File: src/rtl/softmax_job_ctrl.sv
// -----------------------------------------------------------------------------
// softmax_job_ctrl
// Job scheduler for one softmax engine. Descriptors from the host are buffered
// in a small FIFO; each job is run through INIT -> START -> RUN -> CMPL, the
// engine's output beats are forwarded to the output buffer while sm_done is
// high, and a one-cycle completion record (tag + error flag) is emitted.
//
// Optional feature: define SOFTMAX_JOB_TIMEOUT_EN to enable a RUN-state
// watchdog that ends a stalled job with an error after TIMEOUT_CYCLES.
// -----------------------------------------------------------------------------
module softmax_job_ctrl #(
   parameter int DATAWIDTH      = 16,
   parameter int NUM            = 4,
   parameter int ADDRSIZE       = 8,
   parameter int OADDRSIZE      = 8,
   parameter int ID_W           = 4,
   parameter int FIFO_DEPTH     = 4,
   parameter int TIMEOUT_CYCLES = 1024
) (
   input  logic                      clk,
   input  logic                      reset,
   input  logic                      job_valid,
   output logic                      job_ready,
   input  logic [ADDRSIZE-1:0]       job_start_addr,
   input  logic [ADDRSIZE-1:0]       job_end_addr,
   input  logic [OADDRSIZE-1:0]      job_out_base,
   input  logic [ID_W-1:0]           job_id,
   output logic                      sm_init,
   output logic                      sm_start,
   output logic [ADDRSIZE-1:0]       sm_start_addr,
   output logic [ADDRSIZE-1:0]       sm_end_addr,
   input  logic                      sm_done,
   input  logic [DATAWIDTH*NUM-1:0]  sm_outp,
   output logic                      wr_en,
   output logic [OADDRSIZE-1:0]      wr_addr,
   output logic [DATAWIDTH*NUM-1:0]  wr_data,
   output logic                      cmpl_valid,
   output logic [ID_W-1:0]           cmpl_id,
   output logic                      cmpl_err,
   output logic                      busy
);

   localparam int PTR_W  = (FIFO_DEPTH > 1) ? $clog2(FIFO_DEPTH) : 1;
   localparam int DESC_W = 2*ADDRSIZE + OADDRSIZE + ID_W;

   typedef enum logic [2:0] {
      ST_IDLE  = 3'd0,
      ST_INIT  = 3'd1,
      ST_START = 3'd2,
      ST_RUN   = 3'd3,
      ST_CMPL  = 3'd4
   } state_t;

   state_t state_r;
   state_t next_state_s;

   // Descriptor FIFO
   logic [DESC_W-1:0]    fifo_mem_r [FIFO_DEPTH];
   logic [PTR_W-1:0]     wr_ptr_r;
   logic [PTR_W-1:0]     rd_ptr_r;
   logic [PTR_W:0]       count_r;
   logic                 full_s;
   logic                 empty_s;
   logic                 push_s;
   logic                 pop_s;
   logic [DESC_W-1:0]    head_s;
   logic [ADDRSIZE-1:0]  head_start_s;
   logic [ADDRSIZE-1:0]  head_end_s;
   logic [OADDRSIZE-1:0] head_base_s;
   logic [ID_W-1:0]      head_id_s;

   // Working registers of the active job
   logic [ADDRSIZE-1:0]  cur_start_r;
   logic [ADDRSIZE-1:0]  cur_end_r;
   logic [OADDRSIZE-1:0] cur_base_r;
   logic [ID_W-1:0]      cur_id_r;
   logic [ADDRSIZE-1:0]  exp_r;
   logic [ADDRSIZE-1:0]  beat_cnt_r;
   logic                 done_prev_r;
   logic                 err_r;
   logic                 next_err_s;
   logic                 write_s;

   assign full_s    = (count_r == (PTR_W+1)'(FIFO_DEPTH));
   assign empty_s   = (count_r == {(PTR_W+1){1'b0}});
   assign job_ready = ~full_s;
   assign push_s    = job_valid & ~full_s;
   assign pop_s     = (state_r == ST_IDLE) & ~empty_s;

   assign head_s       = fifo_mem_r[rd_ptr_r];
   assign head_start_s = head_s[DESC_W-1 -: ADDRSIZE];
   assign head_end_s   = head_s[DESC_W-ADDRSIZE-1 -: ADDRSIZE];
   assign head_base_s  = head_s[ID_W +: OADDRSIZE];
   assign head_id_s    = head_s[ID_W-1:0];

   // FIFO storage write; contents need no reset because pointers gate use
   always_ff @(posedge clk) begin
      if (push_s) begin
         fifo_mem_r[wr_ptr_r] <= {job_start_addr, job_end_addr, job_out_base, job_id};
      end
   end

   // FIFO pointers and occupancy
   always_ff @(posedge clk) begin
      if (reset) begin
         wr_ptr_r <= {PTR_W{1'b0}};
         rd_ptr_r <= {PTR_W{1'b0}};
         count_r  <= {(PTR_W+1){1'b0}};
      end else begin
         if (push_s) begin
            wr_ptr_r <= wr_ptr_r + PTR_W'(1);
         end
         if (pop_s) begin
            rd_ptr_r <= rd_ptr_r + PTR_W'(1);
         end
         case ({push_s, pop_s})
            2'b10:   count_r <= count_r + (PTR_W+1)'(1);
            2'b01:   count_r <= count_r - (PTR_W+1)'(1);
            default: count_r <= count_r;
         endcase
      end
   end

`ifdef SOFTMAX_JOB_TIMEOUT_EN
   localparam int WD_W = $clog2(TIMEOUT_CYCLES + 1);
   logic [WD_W-1:0] wd_cnt_r;
   logic            wd_expired_s;

   assign wd_expired_s = (wd_cnt_r >= WD_W'(TIMEOUT_CYCLES));

   // Watchdog: restarts on the way into START and on every engine beat
   always_ff @(posedge clk) begin
      if (reset) begin
         wd_cnt_r <= {WD_W{1'b0}};
      end else if ((state_r == ST_INIT) || sm_done) begin
         wd_cnt_r <= {WD_W{1'b0}};
      end else if ((state_r == ST_RUN) && !wd_expired_s) begin
         wd_cnt_r <= wd_cnt_r + WD_W'(1);
      end else begin
         wd_cnt_r <= wd_cnt_r;
      end
   end
`else
   logic wd_expired_s;
   assign wd_expired_s = 1'b0;
`endif

   // FSM state register
   always_ff @(posedge clk) begin
      if (reset) begin
         state_r <= ST_IDLE;
      end else begin
         state_r <= next_state_s;
      end
   end

   // FSM next-state and completion status
   always_comb begin
      next_state_s = state_r;
      next_err_s   = err_r;
      case (state_r)
         ST_IDLE: begin
            if (!empty_s) begin
               if (head_end_s <= head_start_s) begin
                  next_state_s = ST_CMPL;
                  next_err_s   = 1'b1;
               end else begin
                  next_state_s = ST_INIT;
                  next_err_s   = 1'b0;
               end
            end else begin
               next_state_s = ST_IDLE;
            end
         end
         ST_INIT:  next_state_s = ST_START;
         ST_START: next_state_s = ST_RUN;
         ST_RUN: begin
            if (sm_done && (beat_cnt_r == exp_r - ADDRSIZE'(1))) begin
               next_state_s = ST_CMPL;
               next_err_s   = 1'b0;
            end else if (done_prev_r && !sm_done) begin
               // engine stopped producing before the job was complete
               next_state_s = ST_CMPL;
               next_err_s   = 1'b1;
            end else if (wd_expired_s) begin
               next_state_s = ST_CMPL;
               next_err_s   = 1'b1;
            end else begin
               next_state_s = ST_RUN;
            end
         end
         ST_CMPL:  next_state_s = ST_IDLE;
         default:  next_state_s = ST_IDLE;
      endcase
   end

   // Job working registers, beat counter and done history
   always_ff @(posedge clk) begin
      if (reset) begin
         cur_start_r <= {ADDRSIZE{1'b0}};
         cur_end_r   <= {ADDRSIZE{1'b0}};
         cur_base_r  <= {OADDRSIZE{1'b0}};
         cur_id_r    <= {ID_W{1'b0}};
         exp_r       <= {ADDRSIZE{1'b0}};
         beat_cnt_r  <= {ADDRSIZE{1'b0}};
         done_prev_r <= 1'b0;
         err_r       <= 1'b0;
      end else begin
         if (pop_s) begin
            cur_start_r <= head_start_s;
            cur_end_r   <= head_end_s;
            cur_base_r  <= head_base_s;
            cur_id_r    <= head_id_s;
            exp_r       <= head_end_s - head_start_s;
         end
         if (state_r == ST_START) begin
            beat_cnt_r  <= {ADDRSIZE{1'b0}};
            done_prev_r <= 1'b0;
         end else if (state_r == ST_RUN) begin
            if (sm_done) begin
               beat_cnt_r <= beat_cnt_r + ADDRSIZE'(1);
            end
            done_prev_r <= sm_done;
         end else begin
            beat_cnt_r  <= beat_cnt_r;
            done_prev_r <= done_prev_r;
         end
         err_r <= next_err_s;
      end
   end

   assign sm_start_addr = cur_start_r;
   assign sm_end_addr   = cur_end_r;
   assign busy          = (state_r != ST_IDLE) | ~empty_s;

   // FSM output decode; writes pass through combinationally during RUN
   always_comb begin
      sm_init    = (state_r == ST_INIT);
      sm_start   = (state_r == ST_START);
      write_s    = (state_r == ST_RUN) && sm_done;
      wr_en      = write_s;
      cmpl_valid = (state_r == ST_CMPL);
      if (write_s) begin
         wr_addr = cur_base_r + OADDRSIZE'(beat_cnt_r);
         wr_data = sm_outp;
      end else begin
         wr_addr = {OADDRSIZE{1'b0}};
         wr_data = {(DATAWIDTH*NUM){1'b0}};
      end
      if (state_r == ST_CMPL) begin
         cmpl_id  = cur_id_r;
         cmpl_err = err_r;
      end else begin
         cmpl_id  = {ID_W{1'b0}};
         cmpl_err = 1'b0;
      end
   end

endmodule

File: config.mk
export PLATFORM = ihp-sg13g2
export DESIGN_NAME = softmax_job_ctrl
export DESIGN_NICKNAME = d
export VERILOG_FILES = /design/src/rtl/softmax_job_ctrl.sv
export SDC_FILE = /design/constraint.sdc
export NUM_CORES = 1
export LEC_CHECK = 0
export ABC_CLOCK_PERIOD_IN_PS = 1800
export BUFFER_PORTS_ARGS = -buffer_cell sg13g2_buf_2
export CAP_MARGIN = 40
export CORE_UTILIZATION = 46
export DETAILED_ROUTE_END_ITERATION = 7
export GPL_TIMING_DRIVEN = 0
export PLACE_DENSITY = 0.72
export SLEW_MARGIN = 5
export SYNTH_ARGS = -nofsm -noshare
export SYNTH_HDL_FRONTEND = slang
export SYNTH_SLANG_ARGS = --single-unit
File: constraint.sdc
create_clock -name clk -period 1.8 [get_ports clk]
set_clock_uncertainty 0.05 [all_clocks]
set_input_delay 0 -clock clk [delete_from_list [all_inputs] [get_ports clk]]
set_output_delay 0 -clock clk [all_outputs]
set_load 0.02 [all_outputs]
==> results of run 1 <==
-- kinds of logic after synthesis --
kind of cell	count (synthesis)	synth area share, %
AO/OA/AOI/OAI	76	4.63
XOR/XNOR	41	3.66
buffers and inverters	73	4.68
flip-flops	170	51.2
multiplexers	146	19.7
other	1	0.0446
AND/OR/NAND/NOR	302	16.1
-- flip-flops by register name (all words and copies together) (netlist names), named ones only --
register / count
beat_cnt_r: 8
wr_ptr_r: 2
done_prev_r: 1
state_r: 3
err_r: 1
rd_ptr_r: 2
exp_r: 8
count_r: 3
sm_start_addr: 8
cur_base_r: 8
fifo_mem_r: 112
cur_id_r: 4
sm_end_addr: 8
-- stage by stage --
step           hold WS (ns)  TNS, ns  cells  setup WS [ns]
6_report              0.159   -0.159   1339        -0.0648
3_5_place_dp          0.158   -20.86   1218         -0.834
2_1_floorplan        0.0455        0    978          0.236
3_3_place_gp          0.158        0   1172         0.0378
4_1_cts               0.135   -0.140   1326        -0.0742
5_1_grt               0.142    -1.19   1339         -0.179
-- layout make-up --
class	count	area (um2)	area share [%]
plain buffers	62	700	3.12
clock buffers	49	1500	6.70
clock inverters	10	54.4	0.243
inverters	8	49.0	0.218
multi-input cells	565	7270	32.4
flip-flops and latches	170	8340	37.2
tie cells	170	1230	5.50
repair buffers	305	3290	14.7
-- critical path, cell delays in order, from the launching register on --
cell             delay, ns
sg13g2_dfrbpq_2       0.20
sg13g2_a22oi_1        0.13
sg13g2_buf_1          0.12
sg13g2_nor3_2         0.05
sg13g2_a21o_1         0.14
sg13g2_o21ai_1        0.13
sg13g2_buf_2          0.12
sg13g2_a22oi_1        0.07
sg13g2_or3_1          0.16
sg13g2_or3_1          0.16
sg13g2_a21oi_2        0.09
sg13g2_buf_8          0.09
-- power by group through the flow --
stage | Combinational (mW) | Clock [mW] | Sequential (mW)
floorplan | 2.81 | 0 | 7.05
global placement | 3.68 | 0 | 7.11
detailed placement | 3.88 | 0 | 7.14
CTS | 4.09 | 3.92 | 7.11
global route | 4.58 | 4.11 | 7.19
finish | 4.20 | 3.91 | 7.10
-- Yosys cell counts --
cell type	n
sg13g2_a21oi_2	2
sg13g2_nor2_2	2
sg13g2_buf_4	11
sg13g2_nand3b_1	3
sg13g2_a21oi_1	44
sg13g2_nand2b_1	12
sg13g2_and3_1	2
sg13g2_a21o_1	6
sg13g2_xor2_1	12
sg13g2_o21ai_1	15
sg13g2_inv_1	7
sg13g2_a22oi_1	5
sg13g2_tiehi	1
sg13g2_nand2_1	87
sg13g2_xnor2_1	29
sg13g2_and4_1	1
sg13g2_buf_1	37
sg13g2_buf_2	11
sg13g2_a221oi_1	3
sg13g2_dfrbpq_1	170
sg13g2_inv_4	1
sg13g2_mux2_1	118
sg13g2_buf_8	4
sg13g2_nor2b_1	15
sg13g2_mux4_1	28
sg13g2_nor3_1	16
sg13g2_or4_1	1
sg13g2_nand4_1	8
sg13g2_nand3_1	17
sg13g2_nand2b_2	3
sg13g2_nor4_1	5
sg13g2_buf_16	2
sg13g2_or2_1	5
sg13g2_nor2_1	38
sg13g2_and2_1	78
sg13g2_or3_1	7
sg13g2_nor2b_2	2
sg13g2_a21o_2	1
-- routing by layer --
metal	GRT usage (%)	share of wire, %	vias to the layer above
Metal5	0	0	-
Metal4	0.637	3.6	0
Metal1	-	-	3842
Metal3	14.2	43	154
Metal2	24.4	53	3356
-- path summary, 6_finish.rpt --
kind,depth (start not counted),to,slack [ns],start
worst max register to register,13,state_r[0],-0.03,flop
worst max-delay path,11,wr_addr[7],-0.06,beat_cnt_r[1]
worst min register to register,2,sm_start_addr[1],0.24,sm_start_addr[1]
worst min-delay path,3,fifo_mem_r[3][26],0.16,job_start_addr[6]
-- what timing repair did --
| item | 4_1_cts | 5_1_grt |
|---|---|---|
| cloned | 0 | 0 |
| hold buffers | 32 | 0 |
| setup endpoints to repair | 151 | 136 |
| hold endpoints to repair | 121 | 0 |
| pin swaps | 17 | 19 |
| resized for setup | 49 | 56 |
| setup buffers | 20 | 17 |
==> run_summary.xml, run 1 <==
<?xml version="1.0" encoding="UTF-8"?>
<metrics>
  <group name="status">
    <metric name="outcome" unit="">finished, violations left</metric>
    <metric name="violations" unit="">max-fanout violations, negative setup slack</metric>
  </group>
  <group name="die">
    <metric name="coreArea" unit="mm2">0.0348</metric>
    <metric name="fp.dieH" unit="um">223</metric>
    <metric name="tapcell.inserted" unit="">0</metric>
    <metric name="rows" unit="">49</metric>
    <metric name="initial_core_util" unit="%">46.8</metric>
    <metric name="floorplan.io_pins" unit="">195</metric>
    <metric name="die_area" unit="mm2">0.0498</metric>
    <metric name="chipWidth" unit="um">223</metric>
  </group>
  <group name="timing">
    <metric name="timing.final.hold_violations" unit="">0</metric>
    <metric name="layout_setup_ws" unit="ns">-0.0648</metric>
    <metric name="achievable-frequency" unit="MHz">536</metric>
    <metric name="period_minus_slack" unit="ns">1.86</metric>
    <metric name="slew_viol_final" unit="">0</metric>
    <metric name="finalSetupViolCount" unit="">4</metric>
    <metric name="slew_headroom" unit="%">87.9</metric>
    <metric name="rsz_0062_raised_after_global_routing" unit="">true</metric>
    <metric name="post-route-period-util" unit="%">104</metric>
    <metric name="drv_fanout" unit="">1</metric>
    <metric name="max_slew.worst_pin.slew" unit="ns">0.303</metric>
  </group>
  <group name="global_routing">
    <metric name="first_global_vias" unit="">7531</metric>
    <metric name="antenna_found_initial" unit="">0</metric>
    <metric name="grtUsageTotal" unit="%">9.55</metric>
    <metric name="maximum_number_of_pins_on_one_net_before_global_route_repair" unit="">17</metric>
    <metric name="grt_first_pass_wirelength" unit="um">53900</metric>
    <metric name="grt_overflow_total" unit="">0</metric>
  </group>
  <group name="power_and_ir_drop">
    <metric name="switching_power" unit="mW">3.73</metric>
    <metric name="p_seq_share" unit="%">46.7</metric>
    <metric name="lkg_pwr" unit="nW">959</metric>
    <metric name="swShare" unit="%">24.5</metric>
    <metric name="combPwrFrac" unit="%">27.6</metric>
    <metric name="vdd_ir_drop_max" unit="uV">30000</metric>
    <metric name="internal-power" unit="mW">11.5</metric>
    <metric name="power_per_cell_area" unit="mW/mm2">678</metric>
    <metric name="clock_power_share" unit="%">25.7</metric>
    <metric name="power.total" unit="mW">15.2</metric>
  </group>
  <group name="routing">
    <metric name="route.detailed.wl_per_inst" unit="um">27.8</metric>
    <metric name="dr_wl_metal4" unit="um">1340</metric>
    <metric name="drt_first_pass_iters" unit="">4</metric>
    <metric name="drtAntennaViolNets" unit="">0</metric>
    <metric name="wl_on_metal2" unit="um">19800</metric>
    <metric name="vias_per_cell" unit="">5.49</metric>
    <metric name="drtIter0Drc" unit="">385</metric>
    <metric name="remaining_drc_errors" unit="">0</metric>
    <metric name="route.vias.total" unit="">7352</metric>
    <metric name="dr_wl_metal3" unit="um">16100</metric>
    <metric name="routed_wirelength" unit="um">37200</metric>
  </group>
  <group name="worst_setup_path">
    <metric name="cp-end-kind" unit="">output pin</metric>
    <metric name="worst-endpoint-arrival" unit="ns">1.81</metric>
    <metric name="worstPathMaxFanout" unit="">4</metric>
    <metric name="timing_worst_setup_path_type" unit="">reg -&gt; out</metric>
    <metric name="worstSetupStartpointType" unit="">flop</metric>
    <metric name="required" unit="ns">1.75</metric>
  </group>
  <group name="synth">
    <metric name="synth_largest_area_cell" unit="">sg13g2_dfrbpq_1</metric>
    <metric name="synthesized_netlist_cell_count" unit="">809</metric>
    <metric name="synthesized_cell_area" unit="mm2">0.0163</metric>
    <metric name="main_area_contributors_after_synthesis" unit="">sg13g2_dfrbpq_1 (51%), sg13g2_mux2_1 (13%), sg13g2_mux4_1 (6.6%)</metric>
    <metric name="synth_seq_cells" unit="">170</metric>
    <metric name="synth-seq-area-share" unit="%">51.2</metric>
    <metric name="synth_warnings" unit="">1</metric>
    <metric name="post_synth.cell_area_avg" unit="um2">20.1</metric>
    <metric name="yosysUniqueCellTypes" unit="">38</metric>
    <metric name="netlist.area_leader.share" unit="%">51.2</metric>
  </group>
  <group name="cts">
    <metric name="cts_sinks" unit="">170</metric>
    <metric name="clock_path_buffers" unit="">3</metric>
    <metric name="clk_pin_slew_worst_paths" unit="ns">0.03</metric>
    <metric name="tritoncts" unit="">done</metric>
    <metric name="cts_buffers" unit="">49</metric>
    <metric name="cts-htree-levels" unit="">5</metric>
    <metric name="cts_root_buf" unit="">sg13g2_buf_8</metric>
    <metric name="clock_latency_of_the_later_clocked_register_in_the_worst_skew_pair" unit="ns">0.37</metric>
  </group>
  <group name="flow_run">
    <metric name="timing.max_cap.violations" unit="">0</metric>
  </group>
  <group name="placed_design">
    <metric name="detailed_place_hpwl" unit="um">28000</metric>
    <metric name="final_estimated_routing_congestion_in_global_placement" unit="">0.471</metric>
    <metric name="io_buffer_count" unit="">194</metric>
    <metric name="post_dp_cell_area" unit="mm2">0.0196</metric>
  </group>
  <group name="cells_and_area">
    <metric name="final_design_area_no_fill" unit="mm2">0.0224</metric>
    <metric name="drive_gt1_share" unit="%">25.6</metric>
    <metric name="syn2layout_area_growth" unit="%">37.9</metric>
    <metric name="top_library_cells_by_usage_in_the_layout_fill_and_taps_aside" unit="">sg13g2_buf_2 (213), sg13g2_tiehi (170), sg13g2_dfrbpq_1 (165), sg13g2_mux2_1 (118), sg13g2_nand2_1 (84)</metric>
    <metric name="fillCellCount" unit="">1625</metric>
    <metric name="layout.core_utilization" unit="%">64.5</metric>
    <metric name="num_antenna_cells" unit="">0</metric>
    <metric name="layout.cells.most_common" unit="">sg13g2_buf_2</metric>
    <metric name="final_net_count" unit="">1427</metric>
  </group>
  <group name="min_path">
    <metric name="hold_class" unit="">in -&gt; reg</metric>
  </group>
</metrics>
(Power assumes the default switching activity.)
==> run 2: changes to the inputs <==
==> constraint.sdc (replaced) <==
create_clock -name clk -period 1.8 [get_ports clk]
set_clock_uncertainty 0.05 [all_clocks]
set_input_delay 0 -clock clk [delete_from_list [all_inputs] [get_ports clk]]
set_output_delay 0 -clock clk [all_outputs]
set_load 0.05 [all_outputs]
==> run 2 against run 1 <==
Compared with the run above: cell count up 0.22%; via count about the same; critical endpoint unchanged; combinational power rose by 5.2%; clock power hardly changed; largest power group unchanged; highest routed layer unchanged; sequential share of layout area fell by 0.20 points; sequential power about the same; worst setup slack worse by 0.017 ns; the run still ends with max-fanout violations, negative setup slack unresolved.
==> run_summary.xml, run 2 (synthesis gave the netlist of run 1 again) <==
<?xml version="1.0" encoding="UTF-8"?>
<metrics>
  <group name="worst_setup_path">
    <metric name="crit_path_cell_trace" unit="">a22oi_1 &gt; buf_1 &gt; nor3_2 &gt; a21o_1 &gt; o21ai_1 &gt; buf_2 &gt; a22oi_1 &gt; or3_1 &gt; or3_1 &gt; a21oi_2 &gt; buf_8</metric>
    <metric name="cp_num_cells" unit="">11</metric>
    <metric name="worstPathMaxFanout" unit="">4</metric>
    <metric name="worst_reg_to_reg_path_cell_count" unit="">13</metric>
    <metric name="cp_capture_point" unit="">wr_addr[7]</metric>
    <metric name="reg2reg_setup_slack" unit="ns">-0.04</metric>
    <metric name="worstSetupStartpointType" unit="">flop</metric>
    <metric name="worst_setup_path_startpoint" unit="">beat_cnt_r[1]</metric>
    <metric name="critPathSlowestCell" unit="">sg13g2_dfrbpq_2</metric>
    <metric name="timing_worst_setup_path_type" unit="">reg -&gt; out</metric>
    <metric name="reg2reg_to" unit="">state_r[0]</metric>
    <metric name="cpPeakStageDelay" unit="ns">0.20</metric>
    <metric name="cp_top_family" unit="">compound AO/OA/AOI/OAI gates</metric>
    <metric name="timing.critical_path.buf_inv" unit="">3</metric>
    <metric name="cp-end-kind" unit="">output pin</metric>
    <metric name="required" unit="ns">1.75</metric>
    <metric name="worst-endpoint-arrival" unit="ns">1.83</metric>
  </group>
  <group name="power_and_ir_drop">
    <metric name="power_per_cell_area" unit="mW/mm2">684</metric>
    <metric name="vdd_ir_drop_max" unit="uV">30100</metric>
    <metric name="power.total" unit="mW">15.4</metric>
    <metric name="lkg_pwr" unit="nW">957</metric>
  </group>
  <group name="global_routing">
    <metric name="first_global_vias" unit="">7557</metric>
    <metric name="grtUsageTotal" unit="%">9.70</metric>
    <metric name="antenna_found_initial" unit="">0</metric>
    <metric name="maximum_number_of_pins_on_one_net_before_global_route_repair" unit="">17</metric>
    <metric name="grt_overflow_total" unit="">0</metric>
    <metric name="grt_first_pass_wirelength" unit="um">54600</metric>
  </group>
  <group name="die">
    <metric name="fp.dieH" unit="um">223</metric>
    <metric name="tapcell.inserted" unit="">0</metric>
    <metric name="initial_core_util" unit="%">46.8</metric>
    <metric name="rows" unit="">49</metric>
    <metric name="die_area" unit="mm2">0.0498</metric>
    <metric name="floorplan.io_pins" unit="">195</metric>
    <metric name="chipWidth" unit="um">223</metric>
    <metric name="coreArea" unit="mm2">0.0348</metric>
  </group>
  <group name="placed_design">
    <metric name="detailed_place_hpwl" unit="um">28000</metric>
    <metric name="final_estimated_routing_congestion_in_global_placement" unit="">0.471</metric>
    <metric name="io_buffer_count" unit="">194</metric>
  </group>
  <group name="cells_and_area">
    <metric name="fillCellCount" unit="">1613</metric>
    <metric name="layout.cells.most_common" unit="">sg13g2_buf_2</metric>
    <metric name="flip_flop_count_of_the_largest_register_all_copies_and_words_added" unit="">112</metric>
    <metric name="most_flops_register" unit="">fifo_mem_r</metric>
    <metric name="top_library_cells_by_usage_in_the_layout_fill_and_taps_aside" unit="">sg13g2_buf_2 (194), sg13g2_tiehi (170), sg13g2_dfrbpq_1 (164), sg13g2_mux2_1 (118), sg13g2_buf_1 (86)</metric>
    <metric name="drive_gt1_share" unit="%">25.0</metric>
    <metric name="syn2layout_area_growth" unit="%">38.7</metric>
    <metric name="final_net_count" unit="">1430</metric>
    <metric name="num_antenna_cells" unit="">0</metric>
  </group>
  <group name="routing">
    <metric name="drtAntennaViolNets" unit="">0</metric>
    <metric name="vias_per_cell" unit="">5.48</metric>
    <metric name="routed_wirelength" unit="um">37200</metric>
    <metric name="remaining_drc_errors" unit="">0</metric>
    <metric name="drt_first_pass_iters" unit="">4</metric>
    <metric name="route.vias.total" unit="">7357</metric>
    <metric name="route.detailed.wl_per_inst" unit="um">27.7</metric>
    <metric name="drtIter0Drc" unit="">453</metric>
  </group>
  <group name="cts">
    <metric name="cts_root_buf" unit="">sg13g2_buf_8</metric>
    <metric name="cts_sinks" unit="">170</metric>
    <metric name="clk_pin_slew_worst_paths" unit="ns">0.03</metric>
    <metric name="clock_latency_of_the_later_clocked_register_in_the_worst_skew_pair" unit="ns">0.37</metric>
    <metric name="clock_path_buffers" unit="">3</metric>
    <metric name="cts-htree-levels" unit="">5</metric>
    <metric name="tritoncts" unit="">done</metric>
    <metric name="cts_buffers" unit="">49</metric>
  </group>
  <group name="timing">
    <metric name="post-route-period-util" unit="%">105</metric>
    <metric name="drv_fanout" unit="">1</metric>
    <metric name="period_minus_slack" unit="ns">1.88</metric>
    <metric name="max_slew.worst_pin.slew" unit="ns">0.302</metric>
    <metric name="slew_viol_final" unit="">0</metric>
    <metric name="timing.final.hold_violations" unit="">0</metric>
    <metric name="finalSetupViolCount" unit="">6</metric>
    <metric name="layout_setup_ws" unit="ns">-0.0814</metric>
    <metric name="achievable-frequency" unit="MHz">532</metric>
    <metric name="whs" unit="ns">0.159</metric>
    <metric name="rsz_0062_raised_after_global_routing" unit="">true</metric>
    <metric name="slew_headroom" unit="%">87.9</metric>
  </group>
  <group name="status">
    <metric name="outcome" unit="">finished, violations left</metric>
    <metric name="violations" unit="">max-fanout violations, negative setup slack</metric>
  </group>
  <group name="min_path">
    <metric name="hold_class" unit="">in -&gt; reg</metric>
  </group>
  <group name="flow_run">
    <metric name="timing.max_cap.violations" unit="">0</metric>
  </group>
</metrics>
-- run 2: worst register-to-register path, stage delays in order, from the launching register on --
cell             delay [ns]
sg13g2_dfrbpq_2        0.20
sg13g2_buf_16          0.08
sg13g2_buf_16          0.08
sg13g2_mux4_1          0.28
sg13g2_buf_1           0.10
sg13g2_nand2b_2        0.05
sg13g2_a21o_1          0.08
sg13g2_nand4_1         0.13
sg13g2_a221oi_1        0.20
sg13g2_buf_4           0.16
sg13g2_o21ai_1         0.05
sg13g2_nand4_1         0.05
sg13g2_buf_2           0.10
sg13g2_a21o_1          0.11
-- run 2: final cells by class --
class / instances / area, um2 / area share, %
Clock inverter: 10 / 54.4 / 0.241
Tie cell: 170 / 1230 / 5.47
Sequential cell: 170 / 8340 / 37.0
Inverter: 8 / 49.0 / 0.217
Multi-Input combinational cell: 565 / 7260 / 32.2
Clock buffer: 49 / 1500 / 6.67
Buffer: 62 / 708 / 3.14
Timing Repair Buffer: 308 / 3410 / 15.1
-- run 2: metrics by stage --
stage	setup slack (ns)	TNS (ns)	std cells	cell area [um2]	util [%]
after global placement	0.0378	0	1172	19300	55.4
after detailed placement	-0.834	-20.86	1218	19600	56.4
after global routing	-0.202	-1.18	1342	22600	64.9
after floorplan	0.176	0	978	17500	-
final	-0.0814	-0.192	1342	22600	64.9
after CTS	-0.0825	-0.154	1326	22300	64.3
-- run 2: report_power, final --
| part | switching [mW] | internal [mW] |
|---|---|---|
| registers | 0.436 | 6.67 |
| clock network | 1.25 | 2.65 |
| logic | 2.25 | 2.17 |
-- run 2: worst min path at each step --
stage | depth (start not counted) | to | slack, ns | from
global placement | 2 | fifo_mem_r[0][21] | 0.17 | job_start_addr[1]
floorplan | 2 | exp_r[3] | 0.08 | reset
global route | 3 | fifo_mem_r[0][21] | 0.14 | job_start_addr[1]
CTS | 3 | fifo_mem_r[3][9] | 0.14 | job_out_base[5]
finish | 3 | fifo_mem_r[3][26] | 0.16 | job_start_addr[6]
detailed placement | 3 | count_r[2] | 0.16 | reset
-- run 2: repair_timing --
| item | CTS | global route |
|---|---|---|
| hold endpoints to repair | 122 | 0 |
| setup buffers | 18 | 20 |
| pin swaps | 15 | 17 |
| setup endpoints to repair | 151 | 143 |
| hold buffers | 32 | 0 |
| resized for setup | 96 | 30 |
-- run 2: per-layer routing --
metal	share of wire [%]	wire (um)	GRT usage (%)
Metal4	3.7	1390	0.637
Metal3	43	16000	14.3
Metal5	0	0	0
Metal2	53	19800	25.0
==> run 3: changes to the inputs <==
--- a/config.mk
+++ b/config.mk
@@ -12,6 +12,7 @@
 export DETAILED_ROUTE_END_ITERATION = 7
 export GPL_TIMING_DRIVEN = 0
 export PLACE_DENSITY = 0.72
+export SETUP_SLACK_MARGIN = 0.3
 export SLEW_MARGIN = 5
 export SYNTH_ARGS = -nofsm -noshare
 export SYNTH_HDL_FRONTEND = slang
==> run 3 against run 2 <==
Compared with the run above: the run still ends with max-fanout violations, negative setup slack unresolved; cell count grew 2.7%; flip-flop and latch count is the same; die area is the same; critical path depth grew 8.
==> run_summary.xml, run 3 (synthesis gave the netlist of run 1 again) <==
<?xml version="1.0" encoding="UTF-8"?>
<metrics>
  <group name="routing">
    <metric name="drtAntennaViolNets" unit="">0</metric>
    <metric name="drt_first_pass_iters" unit="">4</metric>
    <metric name="remaining_drc_errors" unit="">0</metric>
    <metric name="routed_wirelength" unit="um">40700</metric>
    <metric name="route.detailed.wl_per_inst" unit="um">29.5</metric>
    <metric name="vias_per_cell" unit="">5.57</metric>
    <metric name="drtIter0Drc" unit="">467</metric>
    <metric name="route.vias.total" unit="">7675</metric>
  </group>
  <group name="timing">
    <metric name="finalSetupViolCount" unit="">11</metric>
    <metric name="rsz_0062_raised_after_global_routing" unit="">true</metric>
    <metric name="post-route-period-util" unit="%">114</metric>
    <metric name="setup-tns-final" unit="ns">-0.918</metric>
    <metric name="whs" unit="ns">0.146</metric>
    <metric name="layout_setup_ws" unit="ns">-0.253</metric>
    <metric name="max_slew.worst_pin.slew" unit="ns">0.248</metric>
    <metric name="timing.final.hold_violations" unit="">0</metric>
    <metric name="achievable-frequency" unit="MHz">487</metric>
    <metric name="period_minus_slack" unit="ns">2.05</metric>
    <metric name="drv_fanout" unit="">1</metric>
    <metric name="slew_headroom" unit="%">90.1</metric>
    <metric name="slew_viol_final" unit="">0</metric>
  </group>
  <group name="cts">
    <metric name="clock_path_buffers" unit="">3</metric>
    <metric name="cts_root_buf" unit="">sg13g2_buf_8</metric>
    <metric name="tritoncts" unit="">done</metric>
    <metric name="clock_latency_of_the_later_clocked_register_in_the_worst_skew_pair" unit="ns">0.38</metric>
    <metric name="clk_pin_slew_worst_paths" unit="ns">0.03</metric>
    <metric name="cts_sinks" unit="">170</metric>
    <metric name="cts-htree-levels" unit="">5</metric>
    <metric name="cts_buffers" unit="">49</metric>
  </group>
  <group name="worst_setup_path">
    <metric name="worst_path_most_repeated_cell" unit="">sg13g2_buf_1</metric>
    <metric name="cp_top_family" unit="">buffers and inverters</metric>
    <metric name="required" unit="ns">1.75</metric>
    <metric name="worstSetupStartpointType" unit="">flop</metric>
    <metric name="critPathSlowestCell" unit="">sg13g2_dfrbpq_1</metric>
    <metric name="worstPathMaxFanout" unit="">3</metric>
    <metric name="cp-end-kind" unit="">output pin</metric>
    <metric name="crit_path_cell_trace" unit="">buf_4 &gt; buf_8 &gt; a22oi_1 &gt; buf_1 &gt; buf_1 &gt; buf_1 &gt; buf_1 &gt; buf_1 &gt; buf_1 &gt; buf_1 &gt; buf_1 &gt; buf_1 &gt; buf_1 &gt; buf_1 &gt; buf_2 &gt; nor2_2 &gt; xnor2_1 &gt; nor2_2 &gt; buf_8</metric>
    <metric name="cpPeakStageDelay" unit="ns">0.17</metric>
    <metric name="worst-endpoint-arrival" unit="ns">2.00</metric>
    <metric name="timing.critical_path.buf_inv" unit="">15</metric>
    <metric name="timing_worst_setup_path_type" unit="">reg -&gt; out</metric>
  </group>
  <group name="global_routing">
    <metric name="first_global_vias" unit="">7968</metric>
    <metric name="antenna_found_initial" unit="">0</metric>
    <metric name="grtUsageTotal" unit="%">10.1</metric>
    <metric name="grt_first_pass_wirelength" unit="um">57400</metric>
    <metric name="grt_overflow_total" unit="">0</metric>
    <metric name="maximum_number_of_pins_on_one_net_before_global_route_repair" unit="">17</metric>
  </group>
  <group name="power_and_ir_drop">
    <metric name="lkg_pwr" unit="nW">901</metric>
    <metric name="power_per_cell_area" unit="mW/mm2">646</metric>
    <metric name="combPwrFrac" unit="%">31.2</metric>
    <metric name="clock_power_share" unit="%">24.4</metric>
    <metric name="internal-power" unit="mW">11.9</metric>
    <metric name="power.total" unit="mW">16.0</metric>
    <metric name="p_seq_share" unit="%">44.4</metric>
    <metric name="switching_power" unit="mW">4.13</metric>
    <metric name="swShare" unit="%">25.8</metric>
    <metric name="vdd_ir_drop_max" unit="uV">18600</metric>
  </group>
  <group name="placed_design">
    <metric name="detailed_place_hpwl" unit="um">27300</metric>
    <metric name="pre_cts_ws" unit="ns">-0.793</metric>
    <metric name="final_estimated_routing_congestion_in_global_placement" unit="">0.473</metric>
    <metric name="io_buffer_count" unit="">194</metric>
  </group>
  <group name="cells_and_area">
    <metric name="flip_flop_count_of_the_largest_register_all_copies_and_words_added" unit="">112</metric>
    <metric name="sequential_cell_area" unit="mm2">0.00833</metric>
    <metric name="total_area_of_multi_input_combinational_cells" unit="mm2">0.00742</metric>
    <metric name="final_net_count" unit="">1466</metric>
    <metric name="drive_gt1_share" unit="%">30.2</metric>
    <metric name="most_flops_register" unit="">fifo_mem_r</metric>
    <metric name="layout.cells.most_common" unit="">sg13g2_tiehi</metric>
    <metric name="num_antenna_cells" unit="">0</metric>
    <metric name="top_library_cells_by_usage_in_the_layout_fill_and_taps_aside" unit="">sg13g2_tiehi (170), sg13g2_dfrbpq_1 (168), sg13g2_buf_2 (140), sg13g2_buf_8 (137), sg13g2_mux2_1 (118)</metric>
    <metric name="syn2layout_area_growth" unit="%">52.5</metric>
    <metric name="fillCellCount" unit="">1409</metric>
  </group>
  <group name="flow_run">
    <metric name="timing.max_cap.violations" unit="">0</metric>
  </group>
  <group name="die">
    <metric name="tapcell.inserted" unit="">0</metric>
    <metric name="die_area" unit="mm2">0.0498</metric>
    <metric name="chipWidth" unit="um">223</metric>
    <metric name="rows" unit="">49</metric>
    <metric name="coreArea" unit="mm2">0.0348</metric>
    <metric name="fp.dieH" unit="um">223</metric>
    <metric name="floorplan.io_pins" unit="">195</metric>
    <metric name="initial_core_util" unit="%">46.8</metric>
  </group>
  <group name="status">
    <metric name="violations" unit="">max-fanout violations, negative setup slack</metric>
    <metric name="outcome" unit="">finished, violations left</metric>
  </group>
  <group name="min_path">
    <metric name="hold_class" unit="">in -&gt; reg</metric>
  </group>
</metrics>
## run 3: cell types whose count changed in the layout (fill, tap and decap cells not counted), moves of 5 or more
cell            delta
sg13g2_a21oi_1     -5
sg13g2_a21oi_2     +5
sg13g2_and2_1     -26
sg13g2_and2_2     +26
sg13g2_buf_16     +20
sg13g2_buf_2      -54
sg13g2_buf_4       -5
sg13g2_buf_8      +73
sg13g2_nand2_1    -12
sg13g2_nand2_2    +12
## run 3: area by class of cell
type | instances | area share, %
clock buffer | 49 | 6.06
timing repair buffer | 341 | 20.4
buffer | 65 | 4.61
inverter | 8 | 0.292
sequential | 170 | 33.6
clock inverter | 10 | 0.219
multi-input combinational | 565 | 29.9
tie | 170 | 4.97
## run 3: path summary, 6_finish.rpt
| path | from | to | slack, ns | cells after the start |
|---|---|---|---|---|
| hold reg to reg | sm_end_addr[5] | sm_end_addr[5] | 0.25 | 2 |
| setup / recovery | beat_cnt_r[0] | wr_addr[2] | -0.25 | 19 |
| hold / removal | job_end_addr[4] | fifo_mem_r[2][16] | 0.15 | 3 |
| setup reg to reg | flop | state_r[0] | -0.07 | 14 |
## run 3: layer usage
layer	wire, um	track usage [%]	vias to the layer above
Metal2	22100	25.6	3567
Metal5	1	0	-
Metal1	-	-	3909
Metal4	1810	0.690	2
Metal3	16900	15.2	197
## run 3: timing repair
action                                  4_1_cts  5_1_grt
resized for setup                           265      113
hold buffers                                 32        0
pin swaps                                    87       21
endpoints found under the setup margin      208      188
setup buffers                                51       18
endpoints found under the hold margin       122        0
## run 3: per-stage QoR
stage	instance area [um2]	utilization (%)	std cells
5_1_grt	24800	71.4	1378
6_report	24800	71.4	1378
3_3_place_gp	19300	55.4	1172
2_1_floorplan	17500	-	978
3_5_place_dp	19600	56.4	1218
4_1_cts	23800	68.6	1360
## run 3: worst min-delay path, delay by kind of cell
family	cells	cell delay, ns
buffers and inverters	2	0.43
multiplexers	1	0.09
## run 3: power by group through the flow
stage               Clock, mW  Sequential [mW]  Combinational (mW)
CTS                      3.94             7.10                4.57
floorplan                   0             7.19                2.88
finish                   3.91             7.12                5.01
detailed placement          0             7.14                4.10
global placement            0             7.11                3.90
global route             4.12             7.21                5.40
